## config.mk

```make
export PLATFORM = asap7
export DESIGN_NAME = lod_rr_arbiter_flat
export DESIGN_NICKNAME = d
export VERILOG_FILES = /design/src/rtl/lod_rr_arbiter_if.sv /design/src/rtl/lod_rr_arbiter.sv /design/src/flat_wrapper.sv
export SDC_FILE = /design/constraint.sdc
export NUM_CORES = 1
export LEC_CHECK = 0
export BUFFER_PORTS_ARGS = -buffer_cell BUFx4_ASAP7_75t_R
export CORE_AREA = 1.2 1.2 7 10
export CORNER = BC
export CTS_CLUSTER_SIZE = 14
export DETAILED_ROUTE_END_ITERATION = 8
export DIE_AREA = 0 0 8.2 11.2
export GPL_ROUTABILITY_DRIVEN = 0
export GPL_TIMING_DRIVEN = 0
export PLACE_DENSITY = 0.75
export SYNTH_ARGS = -nofsm -noshare
export SYNTH_HDL_FRONTEND = slang
export SYNTH_SLANG_ARGS = --single-unit
export TNS_END_PERCENT = 10
```

## constraint.sdc

```tcl
# times in ps, capacitances in fF
create_clock -name clk -period 390 [get_ports clk]
set_clock_uncertainty 10 [all_clocks]
set_input_delay 39 -clock clk [delete_from_list [all_inputs] [get_ports clk]]
set_output_delay 39 -clock clk [all_outputs]
set_load 1 [all_outputs]
```

## src/rtl/lod_rr_arbiter_if.sv

```systemverilog
// Requester-bank <-> arbiter handshake bundle.
//   req_in        : level request per requester (bit i = requester i)
//   release_in    : current owner is done (only meaningful while grant_valid)
//   lock_in       : owner asks to suppress the hold timeout (only while grant_valid)
//   grant_valid   : a grant is active
//   grant_out     : one-hot grant, zero when idle
//   grant_idx     : index of the granted requester, holds last winner when idle
//   timeout_pulse : one-cycle flag marking a forced release
// master = requester side, slave = arbiter side.
interface lod_rr_arbiter_if;
  logic [7:0] req_in;
  logic       release_in;
  logic       lock_in;
  logic       grant_valid;
  logic [7:0] grant_out;
  logic [2:0] grant_idx;
  logic       timeout_pulse;

  modport master (
    output req_in, release_in, lock_in,
    input  grant_valid, grant_out, grant_idx, timeout_pulse
  );

  modport slave (
    input  req_in, release_in, lock_in,
    output grant_valid, grant_out, grant_idx, timeout_pulse
  );
endinterface

```

## src/rtl/lod_rr_arbiter.sv

```systemverilog
// 8-way arbiter sharing one downstream port among eight requesters.
// The winner is found with a highest-index-first leading-one search whose
// start point rotates (RR_EN=1) so the last winner has lowest priority, or
// is fixed at index 7 (RR_EN=0). A grant is held until the owner releases,
// drops its request, or exceeds MAX_HOLD cycles without lock_in.
// Ports:
//   clk : rising-edge clock
//   rst : synchronous active-high reset, dominates all inputs
//   arb : lod_rr_arbiter_if.slave bundle (requests in, registered grant out)
// Parameters:
//   RR_EN    : 1 = round-robin start point, 0 = fixed priority (7 highest)
//   MAX_HOLD : maximum grant length in cycles, 2..255
module lod_rr_arbiter #(
  parameter bit          RR_EN    = 1'b1,
  parameter int unsigned MAX_HOLD = 16
) (
  input  logic             clk,
  input  logic             rst,
  lod_rr_arbiter_if.slave  arb
);

  localparam logic [7:0] HOLD_LIM = 8'(MAX_HOLD - 1);

  typedef enum logic {IDLE, GRANT} state_e;

  state_e     state_q, state_d;
  logic [2:0] ptr_q, ptr_d;
  logic [7:0] hold_cnt_q, hold_cnt_d;
  logic       grant_valid_q, grant_valid_d;
  logic [7:0] grant_out_q, grant_out_d;
  logic [2:0] grant_idx_q, grant_idx_d;
  logic       timeout_q, timeout_d;

  logic [2:0] start_idx;
  logic [2:0] winner;
  logic       rel_any;
  logic       to_hit;

  // Descending search from 'start' with wrap 0->7. The request vector is
  // rotated so that bit 'start' lands at position 7; a plain leading-one
  // search then finds the winner, which is rotated back. All index math is
  // 3-bit so the mod-8 wrap is implicit.
  function automatic logic [2:0] rr_pick(input logic [7:0] req,
                                         input logic [2:0] start);
    logic [7:0] rot;
    logic [2:0] src;
    logic [2:0] k;
    k = '0;
    for (int i = 0; i < 8; i++) begin
      src    = 3'(i) + start + 3'd1;
      rot[i] = req[src];
    end
    for (int i = 0; i < 8; i++) begin
      if (rot[i]) k = 3'(i);
    end
    return k + start + 3'd1;
  endfunction

  assign start_idx = RR_EN ? (ptr_q - 3'd1) : 3'd7;
  assign winner    = rr_pick(arb.req_in, start_idx);

  always_comb begin
    state_d       = state_q;
    ptr_d         = ptr_q;
    hold_cnt_d    = hold_cnt_q;
    grant_valid_d = grant_valid_q;
    grant_out_d   = grant_out_q;
    grant_idx_d   = grant_idx_q;
    timeout_d     = 1'b0;
    rel_any       = 1'b0;
    to_hit        = 1'b0;

    case (state_q)
      IDLE: begin
        if (arb.req_in != 8'd0) begin
          state_d       = GRANT;
          ptr_d         = winner;
          hold_cnt_d    = 8'd0;
          grant_valid_d = 1'b1;
          grant_out_d   = 8'd1 << winner;
          grant_idx_d   = winner;
        end
      end
      GRANT: begin
        // Explicit or implicit release wins over a coincident timeout.
        rel_any    = arb.release_in || !arb.req_in[grant_idx_q];
        to_hit     = (hold_cnt_q == HOLD_LIM) && !arb.lock_in;
        hold_cnt_d = (hold_cnt_q == HOLD_LIM) ? hold_cnt_q : hold_cnt_q + 8'd1;
        if (rel_any || to_hit) begin
          state_d       = IDLE;
          grant_valid_d = 1'b0;
          grant_out_d   = 8'd0;
          timeout_d     = !rel_any;
        end
      end
      default: state_d = IDLE;
    endcase
  end

  always_ff @(posedge clk) begin
    if (rst) begin
      state_q       <= IDLE;
      ptr_q         <= 3'd0;
      hold_cnt_q    <= 8'd0;
      grant_valid_q <= 1'b0;
      grant_out_q   <= 8'd0;
      grant_idx_q   <= 3'd0;
      timeout_q     <= 1'b0;
    end else begin
      state_q       <= state_d;
      ptr_q         <= ptr_d;
      hold_cnt_q    <= hold_cnt_d;
      grant_valid_q <= grant_valid_d;
      grant_out_q   <= grant_out_d;
      grant_idx_q   <= grant_idx_d;
      timeout_q     <= timeout_d;
    end
  end

  assign arb.grant_valid   = grant_valid_q;
  assign arb.grant_out     = grant_out_q;
  assign arb.grant_idx     = grant_idx_q;
  assign arb.timeout_pulse = timeout_q;

endmodule

```

## src/flat_wrapper.sv

```systemverilog
// flat-port wrapper written by rule: the top's interface ports become plain ports
module lod_rr_arbiter_flat 
#(
  parameter bit          RR_EN    = 1'b1,
  parameter int unsigned MAX_HOLD = 16
)
  (clk, rst, arb_req_in, arb_release_in, arb_lock_in, arb_grant_valid, arb_grant_out, arb_grant_idx, arb_timeout_pulse);
  lod_rr_arbiter_if arb_i ();
  input  logic clk;
  input  logic rst;
  input wire logic [$bits(arb_i.req_in)-1:0] arb_req_in;
  input wire logic [$bits(arb_i.release_in)-1:0] arb_release_in;
  input wire logic [$bits(arb_i.lock_in)-1:0] arb_lock_in;
  output wire logic [$bits(arb_i.grant_valid)-1:0] arb_grant_valid;
  output wire logic [$bits(arb_i.grant_out)-1:0] arb_grant_out;
  output wire logic [$bits(arb_i.grant_idx)-1:0] arb_grant_idx;
  output wire logic [$bits(arb_i.timeout_pulse)-1:0] arb_timeout_pulse;
  assign arb_i.req_in = arb_req_in;
  assign arb_i.release_in = arb_release_in;
  assign arb_i.lock_in = arb_lock_in;
  assign arb_grant_valid = arb_i.grant_valid;
  assign arb_grant_out = arb_i.grant_out;
  assign arb_grant_idx = arb_i.grant_idx;
  assign arb_timeout_pulse = arb_i.timeout_pulse;
  lod_rr_arbiter #(.RR_EN(RR_EN), .MAX_HOLD(MAX_HOLD)) u_core (.clk(clk), .rst(rst), .arb(arb_i));
endmodule
```

==> results of run 1 <==
[stage by stage]
step,worst slack [ps],util [%]
2_1_floorplan,50.6,-
6_report,33.0,57.8
5_1_grt,25.0,57.8
3_5_place_dp,30.6,57.4
4_1_cts,33.8,57.8
3_3_place_gp,29.4,57.4
[final timing paths]
| path | end | cells after the start | slack [ps] |
|---|---|---|---|
| setup / recovery | u_core.arb.grant_out[6]$_SDFFE_PP0P_ | 12 | 33 |
| setup reg to reg | u_core.arb.grant_out[6]$_SDFFE_PP0P_ | 12 | 33 |
| hold / removal | u_core.hold_cnt_q[5]$_SDFFE_PP0P_ | 2 | 7 |
| hold reg to reg | u_core.arb.grant_out[6]$_SDFFE_PP0P_ | 2 | 36 |
[area by class of cell]
class                   instances  area [µm²]  area share (%)
inverters                      30        1.37            4.79
well taps                      64        1.87            6.53
repair buffers                 24        2.45            8.57
flip-flops and latches         22        6.42            22.4
plain buffers                   7       0.889            3.11
clock buffers                   3       0.219           0.765
multi-input cells             133        15.4            53.8
[flip-flops by register name (all words and copies together), names as in the netlist]
name / count
u_core.arb.timeout_pulse: 1
u_core.arb.grant_valid: 1
u_core.state_q: 1
u_core.ptr_q: 3
u_core.arb.grant_out: 8
u_core.hold_cnt_q: 8
[report_power, final]
group / total [mW] / internal (mW) / switching (mW)
logic: 0.543 / 0.277 / 0.266
clock network: 0.0354 / 0.0106 / 0.0248
registers: 0.121 / 0.114 / 0.00739
[worst max-delay path: cells and delay by family, from the launching register on]
kind | cells | cell delay [ps]
flops | 1 | 55
buf+inv | 1 | 33
simple gates | 4 | 82
compound gates | 4 | 108
xor+xnor | 2 | 44
fa+ha+maj | 1 | 16
[cells by family (layout without fill, tap and decap cells)]
family	Yosys count	after routing	share of synthesized area (%)
buffers and inverters	37	64	9.39
adder cells (fa/ha/maj)	1	1	0.848
XOR/XNOR	16	16	11.0
flip-flops	22	22	26.7
AND/OR/NAND/NOR	63	63	25.1
AO/OA/AOI/OAI	53	53	27.0
[placed cells by master, fill, tap and decap left out, types with 4 or more instances in the layout]
master	instances
INVx1	27
BUFx4	24
DFFHQNx1	22
OA211x2	14
AND2x2	11
OR3x1	11
NAND2x1	10
OA21x2	9
AO21x1	8
AO32x2	8
NOR2x1	7
BUFx2	6
XNOR2x2	6
OR2x2	6
XOR2x2	5
XNOR2x1	5
AND4x1	4
[per-layer routing]
metal  routed length [µm]  part of all wire [%]
M2                    142                    33
M3                    253                    59
M4                     18                   4.2
M5                     15                   3.5
M6                      0                     0
M7                      0                     0
==> metrics.log, run 1 <==
INFO  metric status = completed
INFO  metric pin_count = 25
INFO  metric number_of_remaining_drc_errors = 0
INFO  metric synth-main-ff-cell = DFFHQNx1
INFO  metric fin_total_pwr = 0.699 mW
INFO  metric die_width = 8.20 µm
INFO  metric grt_overflow = 0
INFO  metric stdcell_area = 28.6 µm²
INFO  metric wl_per_cell = 1.52 µm
INFO  metric hp-start = rst
INFO  metric fillers = 291
INFO  metric floorplan.initialDensity = 48.6%
INFO  metric clock_latency = 35 ps
INFO  metric top_area_cells_in_the_synthesized_netlist = DFFHQNx1 (27%), OA211x2 (6.8%), INVx1 (4.9%)
INFO  metric crit_path_start = u_core.ptr_q[0]$_SDFFE_PP0P_
INFO  metric grt_setup_unrepaired = false
INFO  metric core_region_area = 49.5 µm²
INFO  metric power_density_cells = 24500 nW/µm²
INFO  metric post-route-min-period = 357 ps
INFO  metric reg2reg_from = u_core.ptr_q[0]$_SDFFE_PP0P_
INFO  metric h-tree-depth = 1
INFO  metric max-slew-margin-rel = 83.8%
INFO  metric design.die.area = 91.8 µm²
INFO  metric slew_violations = 0
INFO  metric post_cts_resized = 0
INFO  metric yosys-top-cells-count = INVx1 (27), DFFHQNx1 (22), OA211x2 (14)
INFO  metric critPathMostFrequentCell = OA211x2
INFO  metric iteration_count_of_the_initial_detailed_routing_pass = 4
INFO  metric syn-instance-count = 192
INFO  metric holdBufCountCts = 0
INFO  metric hp-class = input port to register
INFO  metric timing.critical_path.cells = BUFx2, OA211x2, OR3x1, OA211x2, AO211x2, NAND2x2, OR2x2, FAx1, XNOR2x2, XNOR2x1, AND3x1, AO32x2
INFO  metric cts.repair_timing.setup_buffer_count = 0
INFO  metric asyncSetResetFlopFracSynth = 0%
INFO  metric total_leakage_power = 18.2 nW
INFO  metric worst_setup_hold_path_clk_slew = 26 ps
INFO  metric area_delta_synth_final = 18.8%
INFO  metric detailed_place_hpwl = 369 µm
INFO  metric drt_iter0_drc = 25
INFO  metric grt.busiest_layer = M3
INFO  metric synth_fp_nets = 205
INFO  metric grt.total_usage = 6.07%
INFO  metric tightest_slew = 51.8 ps
INFO  metric synth.most_common_cell = INVx1
INFO  metric grt_start_max_net_pins = 12
INFO  metric worstSetupStartpointType = register
INFO  metric clock_sinks = 22
INFO  metric ys.warnings.count = 1
INFO  metric hold_viol = 0
INFO  metric synth_sequential_area_ratio = 26.7%
INFO  metric cap_viol_max_count = 0
INFO  metric grt_pass1_wl = 722 µm
INFO  metric post_synth_num_cell_types = 37
INFO  metric max_clock_freq = 2800 MHz
INFO  metric fin_crit_sh = 91.5%
INFO  metric die_height = 11.2 µm
INFO  metric timing.critical_path.required = 409 ps
INFO  metric number_of_rows_in_the_core_area = 32
INFO  metric stdcell_count = 283
INFO  metric groute.layer.m2.usage = 10.0%
INFO  metric finish.net_count = 234
INFO  metric drt_wl_total = 429 µm
INFO  metric clock_tree.root_cell = BUFx2
INFO  metric final_layout_size_suffix_gt1_share = 46.6%
INFO  metric synth_top_cell_by_area = DFFHQNx1
INFO  metric crit_path_max_incr_delay = 55 ps
INFO  metric synth_top_cell_area_share = 26.7%
INFO  metric irDropWorstVdd = 10.4 mV
INFO  metric dpl_cell_area = 28.4 µm²
INFO  metric antenna_cells = 0
INFO  metric number_of_global_route_vias_before_repair = 1693
INFO  metric synth.ff_latch_count = 22
INFO  metric slowest_stage = DFFHQNx1
INFO  metric drtAntennaViolNets = 0
INFO  metric grt_util_m3 = 15.4%
INFO  metric avgSynthCellArea = 0.125 µm²
INFO  metric place.port_buffers = 24
INFO  metric timing.setup.critical_path_class = register to register
INFO  metric ctsLongestPathBuffers = 2
INFO  metric finalSetupViolations = 0
INFO  metric worst_setup_path_end_kind = register
INFO  metric holdWs = 6.61 ps
INFO  metric cts_tree = done
INFO  metric arrival = 376 ps
INFO  metric detailroute.via_count = 1686
INFO  metric vias_per_cell = 5.96
INFO  metric number_of_placed_instances_with_taps_included = 280
INFO  metric tritoncts.num_buffers = 3
INFO  metric timing.setup.tns = 0 ps
INFO  metric crit_path_max_fanout = 10
INFO  metric post_synthesis_cell_area = 24.1 µm²
INFO  metric groute.layer.m4.usage = 1.21%
No activity file was read; power rests on OpenSTA's default activity.
==> run 2: changes to the inputs <==
--- a/config.mk
+++ b/config.mk
@@ -5,15 +5,16 @@
 export SDC_FILE = /design/constraint.sdc
 export NUM_CORES = 1
 export LEC_CHECK = 0
+export ABC_AREA = 1
 export BUFFER_PORTS_ARGS = -buffer_cell BUFx4_ASAP7_75t_R
-export CORE_AREA = 1.2 1.2 7 10
+export CORE_AREA = 1.2 1.2 7.8 11.2
 export CORNER = BC
 export CTS_CLUSTER_SIZE = 14
 export DETAILED_ROUTE_END_ITERATION = 8
-export DIE_AREA = 0 0 8.2 11.2
+export DIE_AREA = 0 0 9 12.4
 export GPL_ROUTABILITY_DRIVEN = 0
 export GPL_TIMING_DRIVEN = 0
-export PLACE_DENSITY = 0.75
+export PLACE_DENSITY = 0.74
 export SYNTH_ARGS = -nofsm -noshare
 export SYNTH_HDL_FRONTEND = slang
 export SYNTH_SLANG_ARGS = --single-unit
==> run 2 against run 1 <==
Net effect: worst setup slack better by 1.1 ps; largest power group unchanged; first-iteration DRC count rose by 80%; die area is 22% higher; routed wire length is 18% higher; largest cell class unchanged; combinational power increased by 48%; sequential cell count did not move; critical endpoint is now u_core.arb.grant_out[3]$_SDFFE_PP0P_; total power up 40%; synthesized cell count is 42% higher; clock-buffer cell count up 1; critical path type unchanged.
==> metrics.log, run 2 <==
INFO  metric ys.warnings.count = 1
INFO  metric synth.most_common_cell = NAND2x1
INFO  metric groute.layer.m4.usage = 1.02%
INFO  metric yosys-top-cells-count = NAND2x1 (58), INVx1 (40), AOI21x1 (31)
INFO  metric grt.busiest_layer = M3
INFO  metric clock_tree.root_cell = BUFx2
INFO  metric grt_overflow = 0
INFO  metric grt.total_usage = 5.94%
INFO  metric stdcell_area = 36.1 µm²
INFO  metric grt_setup_unrepaired = false
INFO  metric fin_ws = 34.1 ps
INFO  metric worst_setup_hold_path_clk_slew = 28 ps
INFO  metric cts.repair_timing.setup_buffer_count = 0
INFO  metric synth_fp_nets = 286
INFO  metric arrival = 371 ps
INFO  metric iteration_count_of_the_initial_detailed_routing_pass = 2
INFO  metric preCtsSetupSlack = 35.8 ps
INFO  metric rr_endpoint = u_core.arb.grant_out[3]$_SDFFE_PP0P_
INFO  metric asyncSetResetFlopFracSynth = 0%
INFO  metric die_height = 12.4 µm
INFO  metric die_width = 9 µm
INFO  metric timing.setup.tns = 0 ps
INFO  metric crit_path_max_fanout = 10
INFO  metric whs_endpoint = u_core.arb.timeout_pulse$_SDFF_PP0_
INFO  metric clock_latency = 36 ps
INFO  metric seq_power_share = 13.4%
INFO  metric groute.layer.m2.usage = 11.4%
INFO  metric floorplan.initialDensity = 49.2%
INFO  metric drtAntennaViolNets = 0
INFO  metric hp-class = input port to register
INFO  metric post_synthesis_cell_area = 31.3 µm²
INFO  metric post_cts_resized = 0
INFO  metric power.share.clock = 4.4%
INFO  metric dpl_cell_area = 35.8 µm²
INFO  metric power_switching = 0.528 mW
INFO  metric worst_setup_path_end_kind = register
INFO  metric fillers = 371
INFO  metric grt_pass1_wl = 878 µm
INFO  metric tightest_slew = 79.0 ps
INFO  metric number_of_global_route_vias_before_repair = 2119
INFO  metric place.port_buffers = 24
INFO  metric drt_iter0_drc = 45
INFO  metric wl_per_cell = 1.35 µm
INFO  metric final_layout_size_suffix_gt1_share = 25.6%
INFO  metric syn-instance-count = 273
INFO  metric power_density_cells = 27100 nW/µm²
INFO  metric area_delta_synth_final = 15.6%
INFO  metric holdBufCountCts = 0
INFO  metric tritoncts.num_buffers = 3
INFO  metric power.combinational.fraction = 82.1%
INFO  metric reg2reg_from = u_core.ptr_q[0]$_SDFFE_PP0P_
INFO  metric timing.setup.critical_path_class = register to register
INFO  metric synth.ff_latch_count = 22
INFO  metric number_of_rows_in_the_core_area = 36
INFO  metric cap_viol_max_count = 0
INFO  metric finish.net_count = 315
INFO  metric most_used_cells_in_the_layout_excluding_fill_and_tap_cells = NAND2x1 (58), INVx1 (40), AOI21x1 (31)
INFO  metric drt_wl_total = 505 µm
INFO  metric total_leakage_power = 22.8 nW
INFO  metric synth_sequential_area_ratio = 20.5%
INFO  metric antenna_cells = 0
INFO  metric fin_crit_sh = 91.3%
INFO  metric detailroute.via_count = 2104
INFO  metric avgSynthCellArea = 0.115 µm²
INFO  metric synth-main-ff-cell = DFFHQNx1
INFO  metric irDropWorstVdd = 7.03 mV
INFO  metric post_synth_num_cell_types = 36
INFO  metric hp-start = arb_lock_in
INFO  metric top_area_cells_in_the_synthesized_netlist = DFFHQNx1 (21%), NAND2x1 (16%), AOI21x1 (12%)
INFO  metric worst-r2r-cell-count = 13
INFO  metric number_of_remaining_drc_errors = 0
INFO  metric ctsLongestPathBuffers = 2
INFO  metric power_report.internal_total = 0.452 mW
INFO  metric netSwitchingFraction = 53.8%
INFO  metric max_clock_freq = 2810 MHz
INFO  metric worstSetupStartpointType = register
INFO  metric max-slew-margin-rel = 75.3%
INFO  metric timing.critical_path.required = 405 ps
INFO  metric clock_sinks = 22
INFO  metric synth_top_cell_by_area = DFFHQNx1
INFO  metric grt_util_m3 = 14.1%
INFO  metric hold_viol = 0
INFO  metric slew_violations = 0
INFO  metric core_region_area = 63.5 µm²
INFO  metric detailed_place_hpwl = 443 µm
INFO  metric grt_start_max_net_pins = 13
INFO  metric vias_per_cell = 5.64
INFO  metric synth_top_cell_area_share = 20.5%
INFO  metric reg2reg_slack = 34 ps
INFO  metric holdPathStages = 3
INFO  metric design.die.area = 112 µm²
INFO  metric finalSetupViolations = 0
INFO  metric cts_tree = done
INFO  metric layout.cells.most_common = NAND2x1
INFO  metric status = completed
INFO  metric h-tree-depth = 1
INFO  metric pin_count = 25
INFO  metric post-route-min-period = 356 ps
[run 2: changes by cell type in the layout (fill, tap and decap cells not counted), moves of 6 or more]
cell,previous run,this run
AO32x2,8,0
NAND3x1,1,9
OA21x2,9,2
INVx1,27,40
OR2x2,6,0
OAI21x1,3,15
AOI21x1,2,31
OR3x1,11,1
NOR2x1,7,20
OA211x2,14,3
NAND2x1,10,58
[run 2: worst max-delay path by stage]
stage / from / end / slack (ps) / cells after the start
after floorplan: u_core.ptr_q[0]$_SDFFE_PP0P_ / u_core.arb.grant_out[1]$_SDFFE_PP0P_ / 54 / 16
after global placement: u_core.ptr_q[0]$_SDFFE_PP0P_ / u_core.arb.grant_out[1]$_SDFFE_PP0P_ / 38 / 18
after detailed placement: u_core.ptr_q[0]$_SDFFE_PP0P_ / u_core.ptr_q[1]$_SDFFE_PP0P_ / 36 / 12
after CTS: u_core.ptr_q[0]$_SDFFE_PP0P_ / u_core.arb.grant_out[7]$_SDFFE_PP0P_ / 32 / 13
after global routing: u_core.ptr_q[0]$_SDFFE_PP0P_ / u_core.arb.grant_out[3]$_SDFFE_PP0P_ / 17 / 13
final: u_core.ptr_q[0]$_SDFFE_PP0P_ / u_core.arb.grant_out[3]$_SDFFE_PP0P_ / 34 / 13
[run 2: power groups by stage]
| stage | registers [mW] | logic (mW) | clock network [mW] |
|---|---|---|---|
| floorplan | 0.134 | 0.727 | 0 |
| global placement | 0.135 | 0.805 | 0 |
| detailed placement | 0.135 | 0.812 | 0 |
| CTS | 0.132 | 0.812 | 0.0436 |
| global route | 0.133 | 0.844 | 0.0461 |
| finish | 0.132 | 0.805 | 0.0435 |
[run 2: layout make-up]
type                    instances  area [µm²]  share of cell area [%]
plain buffers                   9        1.50                    4.15
clock buffers                   4       0.335                   0.928
flip-flops and latches         22        6.42                    17.7
repair buffers                 24        2.45                    6.78
inverters                      48        2.29                    6.33
well taps                      72        2.10                    5.81
multi-input cells             194        21.1                    58.2
[run 2: worst max-delay path: stages, from the launching register on]
cell and delay (ps):
DFFHQNx1 55, BUFx6f 25, NAND2x1 12, XOR2x2 34, INVx2 12, AND3x1 19
NOR2x2 12, AND2x4 16, OA21x2 22, INVx3 9, FAx1 64, INVx1 30
NAND3x1 11, AOI21x1 10
[run 2: routing by layer]
layer / part of all wire, % / wire length (µm)
M7: 0 / 0
M3: 57 / 286
M6: 0 / 0
M4: 4.6 / 23
M5: 2.6 / 13
M2: 36 / 182
[run 2: logic make-up (layout without fill, tap and decap cells)]
| family | count (synthesis) | after routing | synth area share, % |
|---|---|---|---|
| AO/OA/AOI/OAI | 64 | 64 | 23.4 |
| XOR/XNOR | 6 | 6 | 3.13 |
| adder cells (fa/ha/maj) | 1 | 1 | 0.653 |
| buffers and inverters | 57 | 85 | 12.1 |
| flip-flops | 22 | 22 | 20.5 |
| AND/OR/NAND/NOR | 123 | 123 | 40.2 |
[run 2: metrics by stage]
step / std cells / utilization, % / hold slack (ps) / total power [mW]
floorplan: 273 / - / 27.5 / 0.861
global placement: 369 / 56.4 / 29.2 / 0.941
detailed placement: 369 / 56.4 / 29.8 / 0.947
CTS: 373 / 56.9 / 15.5 / 0.988
global route: 373 / 56.9 / 15.0 / 1.02
finish: 373 / 56.9 / 15.9 / 0.981
==> run 3: changes to the inputs <==
--- a/config.mk
+++ b/config.mk
@@ -7,11 +7,11 @@
 export LEC_CHECK = 0
 export ABC_AREA = 1
 export BUFFER_PORTS_ARGS = -buffer_cell BUFx4_ASAP7_75t_R
-export CORE_AREA = 1.2 1.2 7.8 11.2
+export CORE_AREA = 2 2 8.6 12
 export CORNER = BC
 export CTS_CLUSTER_SIZE = 14
 export DETAILED_ROUTE_END_ITERATION = 8
-export DIE_AREA = 0 0 9 12.4
+export DIE_AREA = 0 0 10.6 14
 export GPL_ROUTABILITY_DRIVEN = 0
 export GPL_TIMING_DRIVEN = 0
 export PLACE_DENSITY = 0.74
==> run 3 against run 2 <==
Net effect: sequential share of layout area unchanged; sequential power about the same; die area up 33%; critical path type unchanged; total power down 0.12%; combinational power about the same; core utilization unchanged; routed wire length up 3.4%; critical path depth up 5; clock power about the same.
==> metrics.log, run 3 (same netlist as run 2, synthesis figures left out) <==
INFO  metric fin_total_pwr = 0.979 mW
INFO  metric ctsLongestPathBuffers = 2
INFO  metric grt_setup_unrepaired = false
INFO  metric max-slew-margin-rel = 75.3%
INFO  metric grt_overflow = 0
INFO  metric place.port_buffers = 24
INFO  metric timing.setup.tns = 0 ps
INFO  metric slew_violations = 0
INFO  metric worst_setup_path_end_kind = register
INFO  metric core_region_area = 63.5 µm²
INFO  metric crit_path_max_fanout = 10
INFO  metric irDropWorstVdd = 6.50 mV
INFO  metric reg2reg_slack = 38 ps
INFO  metric tightest_slew = 79.0 ps
INFO  metric stdcell_area = 36.1 µm²
INFO  metric cts_tree = done
INFO  metric drt_iter0_drc = 24
INFO  metric seq_power_share = 13.4%
INFO  metric drtAntennaViolNets = 0
INFO  metric pin_count = 25
INFO  metric grt_start_max_net_pins = 13
INFO  metric timing.critical_path.depth = 18
INFO  metric slowest_stage = DFFHQNx1
INFO  metric number_of_remaining_drc_errors = 0
INFO  metric rr_endpoint = u_core.arb.grant_out[0]$_SDFFE_PP0P_
INFO  metric hold_viol = 0
INFO  metric number_of_placed_instances_with_taps_included = 369
INFO  metric detailed_place_hpwl = 467 µm
INFO  metric fin_crit_sh = 90.4%
INFO  metric cap_viol_max_count = 0
INFO  metric post_cts_resized = 0
INFO  metric timing.setup.critical_path_class = register to register
INFO  metric arrival = 370 ps
INFO  metric worst-r2r-cell-count = 18
INFO  metric worst_setup_hold_path_clk_slew = 28 ps
INFO  metric area_delta_synth_final = 15.6%
INFO  metric power_density_cells = 27100 nW/µm²
INFO  metric h-tree-depth = 1
INFO  metric status = completed
INFO  metric finish.net_count = 315
INFO  metric grt.total_usage = 4.49%
INFO  metric drt_wl_total = 522 µm
INFO  metric crit_path_start = u_core.ptr_q[0]$_SDFFE_PP0P_
INFO  metric total_leakage_power = 22.8 nW
INFO  metric finalSetupViolations = 0
INFO  metric final_layout_size_suffix_gt1_share = 25.6%
INFO  metric clock_sinks = 22
INFO  metric power.share.clock = 4.4%
INFO  metric clock_latency = 36 ps
INFO  metric power.combinational.fraction = 82.1%
INFO  metric netSwitchingFraction = 53.8%
INFO  metric die_width = 10.6 µm
INFO  metric path_buf_inv = 4
INFO  metric hp-class = input port to register
INFO  metric timing.critical_path.required = 407 ps
INFO  metric most_used_cells_in_the_layout_excluding_fill_and_tap_cells = NAND2x1 (58), INVx1 (40), AOI21x1 (31)
INFO  metric critical_path.top_delay_family = simple AND/OR/NAND/NOR gates
INFO  metric detailroute.via_count = 2071
INFO  metric tritoncts.num_buffers = 3
INFO  metric reg2reg_from = u_core.ptr_q[0]$_SDFFE_PP0P_
INFO  metric number_of_rows_in_the_core_area = 36
INFO  metric wl_per_cell = 1.40 µm
INFO  metric cp-endpoint = u_core.arb.grant_out[0]$_SDFFE_PP0P_
INFO  metric multi_input_comb_area = 21.1 µm²
INFO  metric dpl_cell_area = 35.8 µm²
INFO  metric design.die.area = 148 µm²
INFO  metric timing.critical_path.cells = BUFx6f, BUFx12f, NAND2x2, AND3x1, NOR2x1, NAND2x1, NAND2x2, INVx1, OAI21x1, AOI21x1, NAND2x2, FAx1, XNOR2x2, NOR2x2, INVx2, AOI21x1, NAND3x1, AOI21x1
INFO  metric iteration_count_of_the_initial_detailed_routing_pass = 2
INFO  metric worstSetupStartpointType = register
INFO  metric floorplan.initialDensity = 49.2%
INFO  metric grt_pass1_wl = 891 µm
INFO  metric max_clock_freq = 2840 MHz
INFO  metric stdcell_count = 373
INFO  metric power_report.internal_total = 0.452 mW
INFO  metric power_switching = 0.527 mW
INFO  metric antenna_cells = 0
INFO  metric preCtsSetupSlack = 36.9 ps
INFO  metric clock_tree.root_cell = BUFx2
INFO  metric number_of_global_route_vias_before_repair = 2042
INFO  metric vias_per_cell = 5.55
INFO  metric crit_path_max_incr_delay = 55 ps
INFO  metric fin_ws = 37.6 ps
INFO  metric fillers = 357
INFO  metric ff_latch_area = 6.42 µm²
INFO  metric cts.repair_timing.setup_buffer_count = 0
INFO  metric holdBufCountCts = 0
INFO  metric die_height = 14 µm
INFO  metric layout.cells.most_common = NAND2x1
INFO  metric post-route-min-period = 352 ps
## run 3: metal layers
metal / vias up / wire [µm] / global-route usage (%)
M1: 923 / - / -
M3: 53 / 298 / 10.7
M5: 0 / 9 / 1.37
M4: 12 / 24 / 0.847
M6: 0 / 0 / 0
M2: 1083 / 190 / 8.52
M7: - / 0 / 0
## run 3: how the worst min path moves through the flow
stage | from | endpoint | cells after the start
after global routing | arb_lock_in | u_core.arb.timeout_pulse$_SDFF_PP0_ | 3
after global placement | u_core.hold_cnt_q[1]$_SDFFE_PP0P_ | u_core.hold_cnt_q[1]$_SDFFE_PP0P_ | 1
after CTS | arb_lock_in | u_core.arb.timeout_pulse$_SDFF_PP0_ | 3
after detailed placement | u_core.hold_cnt_q[1]$_SDFFE_PP0P_ | u_core.hold_cnt_q[1]$_SDFFE_PP0P_ | 1
final | arb_lock_in | u_core.arb.timeout_pulse$_SDFF_PP0_ | 3
after floorplan | u_core.hold_cnt_q[1]$_SDFFE_PP0P_ | u_core.hold_cnt_q[1]$_SDFFE_PP0P_ | 1
## run 3: power by group through the flow
stage | logic [mW] | clock network, mW | registers [mW]
floorplan | 0.727 | 0 | 0.134
global placement | 0.806 | 0 | 0.135
detailed placement | 0.812 | 0 | 0.135
CTS | 0.813 | 0.0433 | 0.132
global route | 0.844 | 0.0454 | 0.133
finish | 0.805 | 0.0432 | 0.132
## run 3: cell type report
cell class / count / share of cell area [%]
Buffer: 9 / 4.15
Clock buffer: 4 / 0.928
Inverter: 48 / 6.33
Multi-Input combinational cell: 194 / 58.2
Sequential cell: 22 / 17.7
Tap cell: 72 / 5.81
Timing Repair Buffer: 24 / 6.78
## run 3: metrics by stage
step,hold WS (ps),util (%)
6_report,16.1,56.9
3_3_place_gp,29.2,56.4
2_1_floorplan,27.5,-
5_1_grt,16.0,56.9
3_5_place_dp,29.7,56.4
4_1_cts,15.8,56.9
## run 3: worst register-to-register path: cells and delay by family, from the launching register on
kind            cells  stage delay (ps)
fa+ha+maj           1               20
buf+inv             4               64
xor+xnor            1               33
simple gates        8              106
flops               1               55
compound gates      4               56
